<file path="config.mk">
export PLATFORM = asap7
export DESIGN_NAME = prog_run_sequencer
export DESIGN_NICKNAME = d
export VERILOG_FILES = /design/src/rtl/prog_run_sequencer.sv
export SDC_FILE = /design/constraint.sdc
export NUM_CORES = 1
export LEC_CHECK = 0
export ABC_AREA = 1
export BUFFER_PORTS_ARGS = -buffer_cell BUFx2_ASAP7_75t_R
export CORE_AREA = 2 2 13.3 13.5
export CORNER = WC
export DETAILED_ROUTE_END_ITERATION = 7
export DIE_AREA = 0 0 15.3 15.5
export PLACE_DENSITY = 0.95
export SLEW_MARGIN = 30
export SYNTH_ARGS = -nofsm -noshare
export SYNTH_HDL_FRONTEND = slang
export SYNTH_SLANG_ARGS = --single-unit
</file>
<file path="constraint.sdc">
# times in ps, capacitances in fF
create_clock -name CLK -period 1400 [get_ports CLK]
set_input_delay 0 -clock CLK [delete_from_list [all_inputs] [get_ports CLK]]
set_output_delay 0 -clock CLK [all_outputs]
set_load 1 [all_outputs]
</file>
<file path="src/rtl/prog_run_sequencer.sv">
// prog_run_sequencer: launches a table of program start addresses back to back and records per-program results.
// Define SEQ_TIMEOUT_EN to abort a program's RUN after TIMEOUT_CYCLES without a done edge.
module prog_run_sequencer #(
   parameter int NUM_PROGS = 3,
   parameter int ADDR_W = 8,
   parameter int CNT_W = 16,
   parameter int TIMEOUT_CYCLES = 50000,
   localparam int IW = (NUM_PROGS > 1) ? $clog2(NUM_PROGS) : 1
) (
   input  logic              CLK,
   input  logic              Reset,
   input  logic              go,
   input  logic              wr_en,
   input  logic [IW-1:0]     wr_idx,
   input  logic [ADDR_W-1:0] wr_addr,
   input  logic [IW-1:0]     rd_idx,
   output logic              start,
   output logic [ADDR_W-1:0] start_addr,
   input  logic              done,
   input  logic              halt,
   output logic [CNT_W-1:0]  rd_cycles,
   output logic              rd_halted,
   output logic              rd_timeout,
   output logic              busy,
   output logic              batch_done
);
   localparam logic [2:0] IDLE = 3'd0, LAUNCH = 3'd1, RUN = 3'd2, RECORD = 3'd3, FINISH = 3'd4;
`ifdef SEQ_TIMEOUT_EN
   localparam bit TO_EN = 1'b1;
`else
   localparam bit TO_EN = 1'b0;
`endif
   logic [2:0] state;
   logic [IW-1:0] idx;
   logic [ADDR_W-1:0] tbl [NUM_PROGS];
   logic [CNT_W-1:0] res_cnt [NUM_PROGS];
   logic [CNT_W-1:0] cnt, cnt_inc;
   logic [NUM_PROGS-1:0] res_halt, res_to;
   logic done_q, halted, timed_out, edge_seen, to_hit, last, idle, wr_ok, rd_ok;

   assign idle = (state == IDLE) || (state == FINISH);
   assign last = int'(idx) == NUM_PROGS - 1;
   assign wr_ok = int'(wr_idx) < NUM_PROGS;
   assign rd_ok = int'(rd_idx) < NUM_PROGS;
   assign cnt_inc = &cnt ? cnt : cnt + 1'b1;
   // done_q tracks done through LAUNCH so a level held over from the previous program is not an edge
   assign edge_seen = done & ~done_q;
   assign to_hit = TO_EN & ~edge_seen & (int'(cnt_inc) == TIMEOUT_CYCLES);

   assign start = state == LAUNCH;
   assign start_addr = tbl[idx];
   assign busy = ~idle;
   assign batch_done = state == FINISH;
   assign rd_cycles = rd_ok ? res_cnt[rd_idx] : '0;
   assign rd_halted = rd_ok & res_halt[rd_idx];
   assign rd_timeout = TO_EN & rd_ok & res_to[rd_idx];

   always_ff @(posedge CLK or posedge Reset)
      if (Reset) begin
         state <= IDLE;
         idx <= '0;
         cnt <= '0;
         done_q <= 1'b0;
         halted <= 1'b0;
         timed_out <= 1'b0;
         res_halt <= '0;
         res_to <= '0;
         for (int i = 0; i < NUM_PROGS; i++) begin
            tbl[i] <= '0;
            res_cnt[i] <= '0;
         end
      end else begin
         if (idle && wr_en && wr_ok) tbl[wr_idx] <= wr_addr;
         case (state)
            LAUNCH: begin
               cnt <= '0;
               halted <= 1'b0;
               timed_out <= 1'b0;
               done_q <= done;
               state <= RUN;
            end
            RUN: begin
               cnt <= cnt_inc;
               done_q <= done;
               if (halt) halted <= 1'b1;
               if (edge_seen || to_hit) begin
                  timed_out <= to_hit;
                  state <= RECORD;
               end
            end
            RECORD: begin
               res_cnt[idx] <= cnt;
               res_halt[idx] <= halted;
               res_to[idx] <= timed_out;
               done_q <= 1'b0;
               idx <= last ? idx : idx + 1'b1;
               state <= last ? FINISH : LAUNCH;
            end
            IDLE, FINISH: if (go) begin
               idx <= '0;
               res_halt <= '0;
               res_to <= '0;
               state <= LAUNCH;
            end
            default: state <= IDLE;
         endcase
      end
endmodule

</file>
Word-level counts from Yosys, hierarchy flattened
Index checks and enable logic that the tools add are counted.
{"block": "op_classes", "shift": 0, "addsub": 2, "bitwise_logic": 7, "n_lt_le_gt_ge": 10, "mux": 32, "n_eq_ne": 10, "n_div": 0, "mul": 0, "n_reduce_logical": 18}
{"cell": "16-bit 2-to-1 mux", "n": 5}
{"cell": "48-bit bitwise mux", "n": 1}
{"cell": "16-bit binary-select mux with 2-bit select", "n": 1}
{"cell": "16-bit demux with 2-bit select", "n": 1}
{"cell": "16-bit one-hot mux with 2 select lines", "n": 1}
{"cell": "24-bit bitwise mux", "n": 1}
{"cell": "8-bit 2-to-1 mux", "n": 3}
{"cell": "16-bit by 1-bit adder with 16-bit output (second input constant)", "n": 1}
{"cell": "8-bit binary-select mux with 2-bit select", "n": 1}
{"cell": "8-bit demux with 2-bit select", "n": 1}
{"cell": "16-bit AND reduction", "n": 1}
{"cell": "3-bit 2-to-1 mux", "n": 4}
{"cell": "3-bit one-hot mux with 4 select lines", "n": 1}
{"cell": "2-bit != test (second input constant)", "n": 5}
{"cell": "3-bit greater-or-equal comparator (second input constant)", "n": 3}
{"cell": "2-bit NOT with 3-bit output", "n": 3}
{"cell": "2-bit AND reduction", "n": 4}
{"cell": "3-bit by 2-bit equality test with 1-bit output (second input constant)", "n": 2}
{"cell": "2-bit by 3-bit < comparator with 1-bit output (second input constant)", "n": 2}
{"cell": "3-bit by 1-bit < comparator with 1-bit output (second input constant)", "n": 2}
{"cell": "3-bit one-hot mux with 2 select lines", "n": 1}
{"cell": "2-bit nonzero test", "n": 3}
{"cell": "1-bit logical AND", "n": 5}
{"cell": "2-bit < comparator (second input constant)", "n": 2}
{"cell": "other kinds (18)", "n": 25}
{"block": "word_totals", "word_cells": 91, "memories": 0, "mem_bits_rw": 0, "romBits": 0, "input_bits": 18, "latchBits": 0, "out_inout_bits": 29, "reg_bits": 98}

Logic depth before layout (Yosys ltp)
Gate-level depths: netlist of run 1.
{"block": "depth", "depth_word": 6, "mapped_depth": 9, "mapped_depth_nobuf": 7}

Worst setup path before layout of run 1
OpenSTA, ideal clock, no wires.
{"block": "synth_path", "kind": "reg2reg", "startpoint": "register cnt[3]", "endpoint": "register cnt[10]", "n_path_buf": 1, "stages_incl_launch_ff": 9, "arrival_time_ps": 367.5, "required_ps": 1364.0, "synth_period_minus_slack_ps": 403.5, "slack_ps": 996.5, "setup_time_ps": 36.0, "path_cell_list": "DFFASRHQNx1 NOR2x1 NAND2x2 NOR2x2 NAND2x2 OAI21x1 BUFx6f NAND2x1 NAND2x2"}
{"block": "synth_via", "elab_chain_cells": 3, "elab_cells_between_ends": 6, "cone_classes": "add/sub: 1; eq/ne: 1; mux: 2; reduce/logical: 2"}
{"element": "from (decl)", "line_no": "37", "text": "logic [CNT_W-1:0] cnt, cnt_inc;"}
{"element": "from (signal assigned)", "line_no": "83", "text": "cnt <= cnt_inc;"}
{"element": "16-bit by 1-bit adder with 16-bit output / 16-bit AND reduction (equally long branches)", "line_no": "45", "text": "assign cnt_inc = &cnt ? cnt : cnt + 1'b1;"}
{"element": "16-bit 2-to-1 mux / 2-bit != test (equally long branches)"}
{"element": "16-bit one-hot mux with 2 select lines / 2-bit AND reduction (equally long branches)"}
Parallel ways exist; a longest one is shown, timed or not. The select of a mux whose other input is x is not followed.
A chain may end at the register's enable or synchronous reset.

Worst setup path after layout of run 1
{"block": "layout_path", "startpoint": "register state[0]", "endpoint": "register tbl[4] (netlist name)"}
{"block": "layout_via", "elab_chain_cells": 4, "elab_cells_between_ends": 5, "cone_classes": "eq/ne: 1; reduce/logical: 4"}
{"element": "from (decl)", "line_no": "33", "text": "logic [2:0] state;"}
{"element": "from (signal assigned)", "line_no": "97", "text": "state <= last ? FINISH : LAUNCH;"}
{"element": "3-bit equality test / 3-bit zero test (equally long branches)", "line_no": "41", "text": "assign idle = (state == IDLE) || (state == FINISH);"}
{"element": "1-bit logical OR (*)", "line_no": "41"}
{"element": "1-bit logical AND (*) (2 in a row)", "line_no": "73", "text": "if (idle && wr_en && wr_ok) tbl[wr_idx] <= wr_addr;"}
{"element": "to (signal, indexed assignment)", "line_no": "73"}
{"element": "to (decl)", "line_no": "35", "text": "logic [ADDR_W-1:0] tbl [NUM_PROGS];"}
Mark *: on every way between the ends. The rest lies on a longest branch, timed or not.

==> results.cfg, run 1 <==
[clock_network]
post_cts_resized = 0
clk_pin_slew_ps = 46
cts.sinks = 98
cts.path.max_buffers = 2
cts_tree = done
cts_buffers = 9
htreeDepth = 3
clockRootBuffer = BUFx4
clk_latency_ps = 100

[sta]
grt_setup_unrepaired = no
fmaxAchievable_ghz = 1.95
clock_skew_ps = 8.28
final_max_slew_viol_count = 0
post-route-period-util_pct = 36.6
hold_slack_ps = 6.41
setup_tns_ps = 0
max_slew_margin_pct = 37.1
worst_slew_pin_slew_ps = 201
finalSetupViolCount = 0
fin_crit_ps = 513
finalHoldViolCount = 0

[floorplan]
start_util_pct = 63.9
die_width_um = 15.3
die-area_um2 = 237
core_area_um2 = 127
rows = 42
die_h_um = 15.5
io_pins = 47

[setup_path]
worst-path-max-fanout = 16
cp-start-kind = register
critPathCaptureType = register
criticalPathCategory = reg2reg
cp.arrival_ps = 587
cp_data_required_time_ps = 1474

[finish]
drive_gt1_share_pct = 23.8
fill_cells = 496
final_net_count = 816
diodes = 0
area_delta_synth_final_pct = 18.0

[pwr]
p_total_w = 0.000218
ir_worst_vdd_mv = 2.17
leakagePower_nw = 936
power_density_mw_per_mm2 = 2280

[synth]
yosysWarnings = 1
synth_area_um2 = 81.4
yosysSeqAreaShare_pct = 45.7
synth_ff_type = DFFASRHQNx1
yosysUniqueCellTypes = 29
synthCells = 613
ys_async_sr_fraction_pct = 100
ys_ff_latch = 98
synth.avg_cell_area_um2 = 0.133

[route]
first_pass_iters = 4
drc = 0
wl_per_cell_um = 2.08
drt-total-wl_mm = 1.85
antenna_left = 0
drt_iter0_drc = 171
via_count = 6265
drt-m2-wl_um = 516
wl_m4_um = 275
vias_per_cell = 7.06
m3_length_mm = 1.01

[place]
globalplace.congestion = 0.541
io_buffers = 45
place_hpwl_mm = 1.11

[grt]
overflow = 0
grt_pass1_wl_mm = 2.91
grt_usage_pct = 9.41
grt_max_degree = 62
grt_pass1_vias = 5693

[job]
drv_cap = 0

[hold_path]
hold_path_class = in2reg

[status]
outcome = finished clean
-- worst paths after layout --
| check | startpoint | endpoint | slack, ps | cells after the start |
|---|---|---|---|---|
| worst max-delay path | state[0] | tbl[4] | 887 | 8 |
| worst max register to register | state[0] | tbl[4] | 887 | 8 |
| worst min register to register | cnt[6] | cnt[6] | 101 | 1 |
| min in group asynchronous | Reset | tbl[8] | 13 | 6 |
| worst min-delay path | wr_idx[1] | tbl[19] | 6 | 6 |
| max in group asynchronous | Reset | res_cnt[33] | 1235 | 7 |
-- area by class of cell --
cell class	count	area, um^2	share of cell area [%]
clock buffers	13	1.52	1.58
clock inverters	3	0.262	0.273
inverters	98	4.37	4.56
multi-input cells	368	35.9	37.4
flip-flops and latches	98	37.1	38.7
well taps	84	2.45	2.55
tie cells	99	4.33	4.51
repair buffers	124	9.97	10.4
-- routing by layer --
metal	vias up	GRT usage (%)	part of all wire, %
M1	2215	-	-
M2	3357	20.1	28
M3	631	20.5	54
M4	58	2.80	15
M5	2	2.08	2.5
M6	2	0.0528	0
M7	-	0.0950	0.11
-- worst max-delay path, stage by stage, from the launching register on --
cell and delay, ps:
DFFASRHQNx1 125, NAND2x2 47, OR3x1 76, BUFx3 49, NOR2x2 69, NAND2x1 30, BUFx2 39, OAI21x1 11
BUFx2 34
-- where the power goes --
group | internal (W) | switching [W]
registers | 0.0000670 | 0.0000136
clock network | 0.0000161 | 0.0000223
logic | 0.0000441 | 0.0000544
total | 0.000127 | 0.0000903
-- metrics by stage --
stage          std cells  cell area [um^2]  setup WS, ps  util [%]
2_1_floorplan        710              85.6           941         -
3_3_place_gp         794              87.7           863      68.8
3_5_place_dp         801              88.4           897      69.4
4_1_cts              878              94.6           894      74.3
5_1_grt              887              96.0           875      75.4
6_report             887              96.0           887      75.4
-- cell families (layout without fill, tap and decap cells) --
group                  Yosys count  after routing  synth area share [%]
AND/OR/NAND/NOR                218            218                  24.5
AO/OA/AOI/OAI                  148            148                  19.2
buffers and inverters          145            238                  10.1
flip-flops                      98             98                  45.7
other                            2             99                 0.108
XOR/XNOR                         2              2                 0.394
-- synthesized netlist by cell type (2+ instances only) --
cell          n  area (um^2)
AND2x2       19         1.66
DFFASRHQNx1  98         37.1
AND3x1       29         2.54
BUFx2        37         2.70
NAND3x1       3        0.481
INVx1        96         4.20
NOR2x1       64         5.60
NAND2x1      78         6.82
BUFx6f        5        0.729
AO22x1        2        0.262
OAI21x1      38         4.43
AOI21x1       7        0.816
NOR2x2        4        0.583
NOR3x1        2        0.321
AO221x1       8         1.17
BUFx3         5        0.437
AO21x1       58         5.07
NAND2x2       4        0.583
OR3x1        13         1.14
AO32x1       17         1.98
XOR2x2        2        0.321
OA21x2       17         1.74
-- layout by cell type (no fill, tap or decap), drive strengths merged, types with 20 or more instances in the layout --
master     instances
NOR2              68
AND2              20
BUF              137
AO21              58
DFFASRHQN         98
OAI21             38
INV              101
TIEHI             98
NAND2             82
AND3              30
-- sequential cells by signal, summed over array words and instances, names as in the netlist --
name,count
done_q,1
cnt,16
tbl,24
res_cnt,48
halted,1
state,3
idx,2
res_halt,3
-- repair_timing --
item,in CTS,in global routing
endpoints found under the hold margin,93,14
hold buffers,61,2
setup buffers,0,0
Power figures use the tool's default switching activity.
==> run 2, diff against run 1 <==
--- a/config.mk
+++ b/config.mk
@@ -7,11 +7,11 @@
 export LEC_CHECK = 0
 export ABC_AREA = 1
 export BUFFER_PORTS_ARGS = -buffer_cell BUFx2_ASAP7_75t_R
-export CORE_AREA = 2 2 13.3 13.5
+export CORE_AREA = 2 2 14.3 14.5
 export CORNER = WC
 export DETAILED_ROUTE_END_ITERATION = 7
-export DIE_AREA = 0 0 15.3 15.5
-export PLACE_DENSITY = 0.95
+export DIE_AREA = 0 0 16.3 16.5
+export PLACE_DENSITY = 0.9
 export SLEW_MARGIN = 30
 export SYNTH_ARGS = -nofsm -noshare
 export SYNTH_HDL_FRONTEND = slang
==> constraint.sdc (replaced) <==
# times in ps, capacitances in fF
create_clock -name CLK -period 460 [get_ports CLK]
set_input_delay 0 -clock CLK [delete_from_list [all_inputs] [get_ports CLK]]
set_output_delay 0 -clock CLK [all_outputs]
set_load 1 [all_outputs]
==> run 2 against run 1 <==
Fmax is 17% higher. Sequential cell count stayed put. Wire length is 7.5% lower. Die area is 13% higher. Power grew to 2.9 times the previous value. Sequential power grew to 3.0 times the previous value. Critical path depth is 1 lower. Hold slack better by 2.7 ps. First-iteration DRC count is 4.1% lower. Critical endpoint is now tbl[15].
==> results.cfg, run 2 (synthesis results as in run 1) <==
[status]
outcome = finished clean

[sta]
worst_slew_pin_slew_ps = 193
finalHoldViolCount = 0
setup_tns_ps = 0
grt_setup_unrepaired = no
final_max_slew_viol_count = 0
fin_crit_ps = 439
post-route-period-util_pct = 95.4
finalSetupViolCount = 0
clock_skew_ps = 8.06
fmaxAchievable_ghz = 2.28
max_slew_margin_pct = 39.5

[finish]
final_net_count = 826
largest_reg_flops = 48
area_delta_synth_final_pct = 18.8
top_register = res_cnt
fin_cells = 903
final_cell_mix = BUFx2 (124), DFFASRHQNx1 (98), TIEHIx1 (98), INVx1 (95), NAND2x1 (78)
reg.largest.list = res_cnt x48, tbl x24, cnt x16
diodes = 0
drive_gt1_share_pct = 24.7
final_common_cell = BUFx2

[route]
wl_per_cell_um = 1.89
drt-m2-wl_um = 530
vias_per_cell = 6.76
antenna_left = 0
drt_iter0_drc = 164
drc = 0
via_count = 6101
drt-total-wl_mm = 1.71
first_pass_iters = 4
wl_m4_um = 245
m3_length_um = 867

[floorplan]
start_util_pct = 54.9
io_pins = 47
die_width_um = 16.3
die-area_um2 = 269
die_h_um = 16.5
core_area_um2 = 148
rows = 45

[setup_path]
crit_cells = 7
crit_top_cell = BUFx2
cpPeakStageDelay_ps = 121
criticalPathCategory = reg2reg
rrSetupSlack_ps = 21
slowest_stage = DFFASRHQNx1
ff2ff_path_depth = 7
path_buf_inv = 2
critPathTopFamily = simple AND/OR/NAND/NOR gates
cp.arrival_ps = 508
cp_data_required_time_ps = 530
cp-start-kind = register
critPathCaptureType = register
path_cells = NAND2x2 > OR3x1 > NOR2x2 > NAND2x1 > BUFx2 > OAI21x1 > BUFx2
worst-path-max-fanout = 16

[place]
place_hpwl_mm = 1.17
globalplace.congestion = 0.601
io_buffers = 45
dp_cells = 821

[grt]
grt_max_degree = 66
grt_pass1_wl_mm = 2.76
grt_usage_pct = 7.82
grt_pass1_vias = 5646
overflow = 0

[clock_network]
cts.sinks = 98
htreeDepth = 3
cts_tree = done
clk_latency_ps = 99
postCtsSetupRepairBufs = 0
cts_buffers = 9
clk_pin_slew_ps = 41
cts.path.max_buffers = 2
clockRootBuffer = BUFx4

[pwr]
ir_worst_vdd_mv = 2.80
leakagePower_nw = 940
power_density_mw_per_mm2 = 6650

[hold_path]
hold_path_class = in2reg
hold_path_depth = 5

[job]
drv_cap = 0
==> run 2: cell types whose count changed in the layout (fill, tap and decap cells not counted), sizes merged <==
cell | previous run | this run
BUF | 137 | 145
INV | 101 | 102
CKINVDC | 0 | 1
==> run 2: what timing repair did <==
item,CTS,global route
hold buffers,58,4
resized for setup,0,0
endpoints found under the hold margin,96,13
==> run 2: routing by layer <==
metal / part of all wire [%] / up-vias / track usage (%)
M2: 31 / 3237 / 17.2
M4: 14 / 59 / 2.19
M1: - / 2235 / -
M3: 51 / 567 / 16.4
M6: 0.18 / 0 / 0
M5: 3.7 / 3 / 2.22
M7: 0 / - / 0.0646
==> run 2: report_power, final <==
| group | switching, W | internal, W | total (W) | leakage (nW) |
|---|---|---|---|---|
| sequential | 0.0000352 | 0.000204 | 0.000239 | 198 |
| clock | 0.0000677 | 0.0000411 | 0.000109 | 26.9 |
| combinational | 0.000163 | 0.000132 | 0.000295 | 715 |
| total | 0.000266 | 0.000377 | 0.000643 | 940 |
==> run 2: cell type report <==
type | count | area [um^2]
well taps | 90 | 2.62
multi-input cells | 368 | 35.9
inverters | 98 | 4.37
repair buffers | 134 | 10.5
clock buffers | 11 | 1.20
fillers | 644 | 51.6
flip-flops and latches | 98 | 37.1
tie cells | 99 | 4.33
clock inverters | 5 | 0.642
==> run 2: through the flow <==
step           util (%)  cell area, um^2  power (W)  hold slack (ps)  worst slack [ps]
6_report           65.2             96.7   0.000643             9.13              21.2
2_1_floorplan         -             85.6   0.000458             8.98              1.21
3_5_place_dp       60.4             89.5   0.000504             39.4              37.1
3_3_place_gp       60.4             89.5   0.000497             38.4              52.5
5_1_grt            65.2             96.7   0.000667             6.32              9.65
4_1_cts            64.5             95.6   0.000635             3.43              31.4
==> run 2: worst paths after layout <==
path	end	start
max	tbl[15]	state[0]
min	halted	halt
max reg2reg	tbl[15]	state[0]
min reg2reg	res_cnt[45]	res_cnt[45]
max in group asynchronous	cnt[14]	Reset
min in group asynchronous	halted	Reset
==> run 2: worst register-to-register path: cells and delay by family, from the launching register on <==
family                 cells  stage delay [ps]
AND/OR/NAND/NOR            4              206
flip-flops                 1              121
buffers and inverters      2               72
AO/OA/AOI/OAI              1               12
==> run 3, diff against run 2 <==
--- a/config.mk
+++ b/config.mk
@@ -7,11 +7,12 @@
 export LEC_CHECK = 0
 export ABC_AREA = 1
 export BUFFER_PORTS_ARGS = -buffer_cell BUFx2_ASAP7_75t_R
-export CORE_AREA = 2 2 14.3 14.5
+export CAP_MARGIN = 20
+export CORE_AREA = 2 2 13.7 13.9
 export CORNER = WC
 export DETAILED_ROUTE_END_ITERATION = 7
-export DIE_AREA = 0 0 16.3 16.5
-export PLACE_DENSITY = 0.9
+export DIE_AREA = 0 0 15.7 15.9
+export PLACE_DENSITY = 0.93
 export SLEW_MARGIN = 30
 export SYNTH_ARGS = -nofsm -noshare
 export SYNTH_HDL_FRONTEND = slang
==> constraint.sdc (replaced) <==
# times in ps, capacitances in fF
create_clock -name CLK -period 495 [get_ports CLK]
set_input_delay 0 -clock CLK [delete_from_list [all_inputs] [get_ports CLK]]
set_output_delay 0 -clock CLK [all_outputs]
set_load 1 [all_outputs]
==> run 3 against run 2 <==
Hold slack gained 0.44 ps. Utilization grew 5.8 points. Non-clock buffer count shrank 8. Clock skew is essentially flat. Die area shrank 7.2%. Wire length grew 4.0%.
==> results.cfg, run 3 (synthesis results as in run 1) <==
[status]
outcome = finished clean

[route]
drc = 0
via_count = 6207
drt-total-wl_mm = 1.78
first_pass_iters = 4
drt_iter0_drc = 156
antenna_left = 0
vias_per_cell = 6.97
wl_per_cell_um = 2.00

[sta]
fmaxAchievable_ghz = 2.08
hold_slack_ps = 9.57
finalSetupViolCount = 0
grt_setup_unrepaired = no
fin_ws_ps = 13.7
setup_tns_ps = 0
max_slew_margin_pct = 32.9
fin_crit_ps = 481
final_max_slew_viol_count = 0
worst_slew_pin_slew_ps = 215
finalHoldViolCount = 0
clock_skew_ps = 8.06
post-route-period-util_pct = 97.2

[grt]
grt_pass1_vias = 5671
grt_usage_pct = 8.70
grt_max_degree = 36
grt_pass1_wl_mm = 2.82
overflow = 0

[finish]
multi_input_comb_area_um2 = 35.9
final_cell_mix = BUFx2 (121), DFFASRHQNx1 (98), TIEHIx1 (98), INVx1 (95), NAND2x1 (78)
diodes = 0
final_common_cell = BUFx2
regArea_um2 = 37.1
reg.largest.list = res_cnt x48, tbl x24, cnt x16
top_register = res_cnt
fill_cells = 557
area_delta_synth_final_pct = 17.7
largest_reg_flops = 48
final_net_count = 818
drive_gt1_share_pct = 23.9

[floorplan]
start_util_pct = 60.4
rows = 43
die_h_um = 15.9
io_pins = 47
die_width_um = 15.7
core_area_um2 = 135
die-area_um2 = 250

[setup_path]
path_buf_inv = 1
critPathTopFamily = simple AND/OR/NAND/NOR gates
criticalPathCategory = reg2reg
cp.arrival_ps = 549
slowest_stage = DFFASRHQNx1
worst-path-max-fanout = 9
cp-start-kind = register
cpPeakStageDelay_ps = 124
cp_data_required_time_ps = 562
critPathCaptureType = register
path_cells = NOR2x2 > NAND2x2 > NOR2x2 > NAND2x2 > OAI21x1 > BUFx2 > NAND2x1 > NAND2x1

[clock_network]
cts_tree = done
cts.sinks = 98
clk_pin_slew_ps = 47
clk_latency_ps = 98
cts.path.max_buffers = 2
htreeDepth = 3
clockRootBuffer = BUFx4
cts_buffers = 9

[place]
dp_slack_ps = 35.4
globalplace.congestion = 0.567
io_buffers = 45
place_hpwl_mm = 1.16

[pwr]
p_total_w = 0.000603
power_density_mw_per_mm2 = 6290
ir_worst_vdd_mv = 4.59
leakagePower_nw = 927

[hold_path]
hold_path_class = in2reg

[job]
drv_cap = 0
## run 3: changes by cell type in the layout (fill, tap and decap cells not counted), sizes merged
| cell | change |
|---|---|
| INV | -1 |
| BUF | -7 |
| CKINVDC | -1 |
## run 3: repair_timing
| item | in CTS | in global routing |
|---|---|---|
| resized for setup | 0 | 0 |
| endpoints found under the hold margin | 112 | 2 |
| hold buffers | 60 | 1 |
| setup buffers | 0 | 0 |
## run 3: layer usage
metal	track usage, %	share of wire, %	vias up	routed length (um)
M1	-	-	2218	-
M2	18.5	30	3340	526
M3	18.9	54	571	953
M4	1.77	13	74	223
M5	2.96	4.2	2	75
M6	0	0	2	0
M7	0	0	-	0
## run 3: path summary, 6_finish.rpt
kind / start / end / slack [ps] / depth (start not counted)
worst max-delay path: cnt[0] / cnt[4] / 14 / 8
worst min-delay path: wr_idx[0] / tbl[16] / 10 / 5
worst max register to register: cnt[0] / cnt[4] / 14 / 8
worst min register to register: cnt[7] / cnt[7] / 99 / 1
max in group asynchronous: Reset / res_cnt[36] / 393 / 7
min in group asynchronous: Reset / tbl[19] / 11 / 6
## run 3: worst register-to-register path: stages (launching register included)
cell,delay [ps]
DFFASRHQNx1,124
NOR2x2,45
NAND2x2,38
NOR2x2,40
NAND2x2,23
OAI21x1,54
BUFx2,77
NAND2x1,29
NAND2x1,21
## run 3: power by group
part | internal [W] | switching [W] | total, W | leakage (nW)
registers | 0.000189 | 0.0000339 | 0.000224 | 198
logic | 0.000121 | 0.000154 | 0.000276 | 702
clock network | 0.0000419 | 0.0000613 | 0.000103 | 27.9
total | 0.000352 | 0.000249 | 0.000603 | 927
## run 3: through the flow
stage / std cells / util (%) / cell area (um^2)
5_1_grt: 890 / 71.1 / 95.8
4_1_cts: 887 / 70.8 / 95.5
6_report: 890 / 71.1 / 95.8
3_3_place_gp: 810 / 65.9 / 88.9
2_1_floorplan: 710 / - / 85.6
3_5_place_dp: 812 / 66.4 / 89.4
## run 3: final cells by class
type / instances / share of cell area (%)
clock buffer: 12 / 1.43
clock inverter: 3 / 0.289
inverter: 98 / 4.57
multi-input combinational: 368 / 37.5
sequential: 98 / 38.8
tap: 86 / 2.62
tie: 99 / 4.52
timing repair buffer: 126 / 10.3
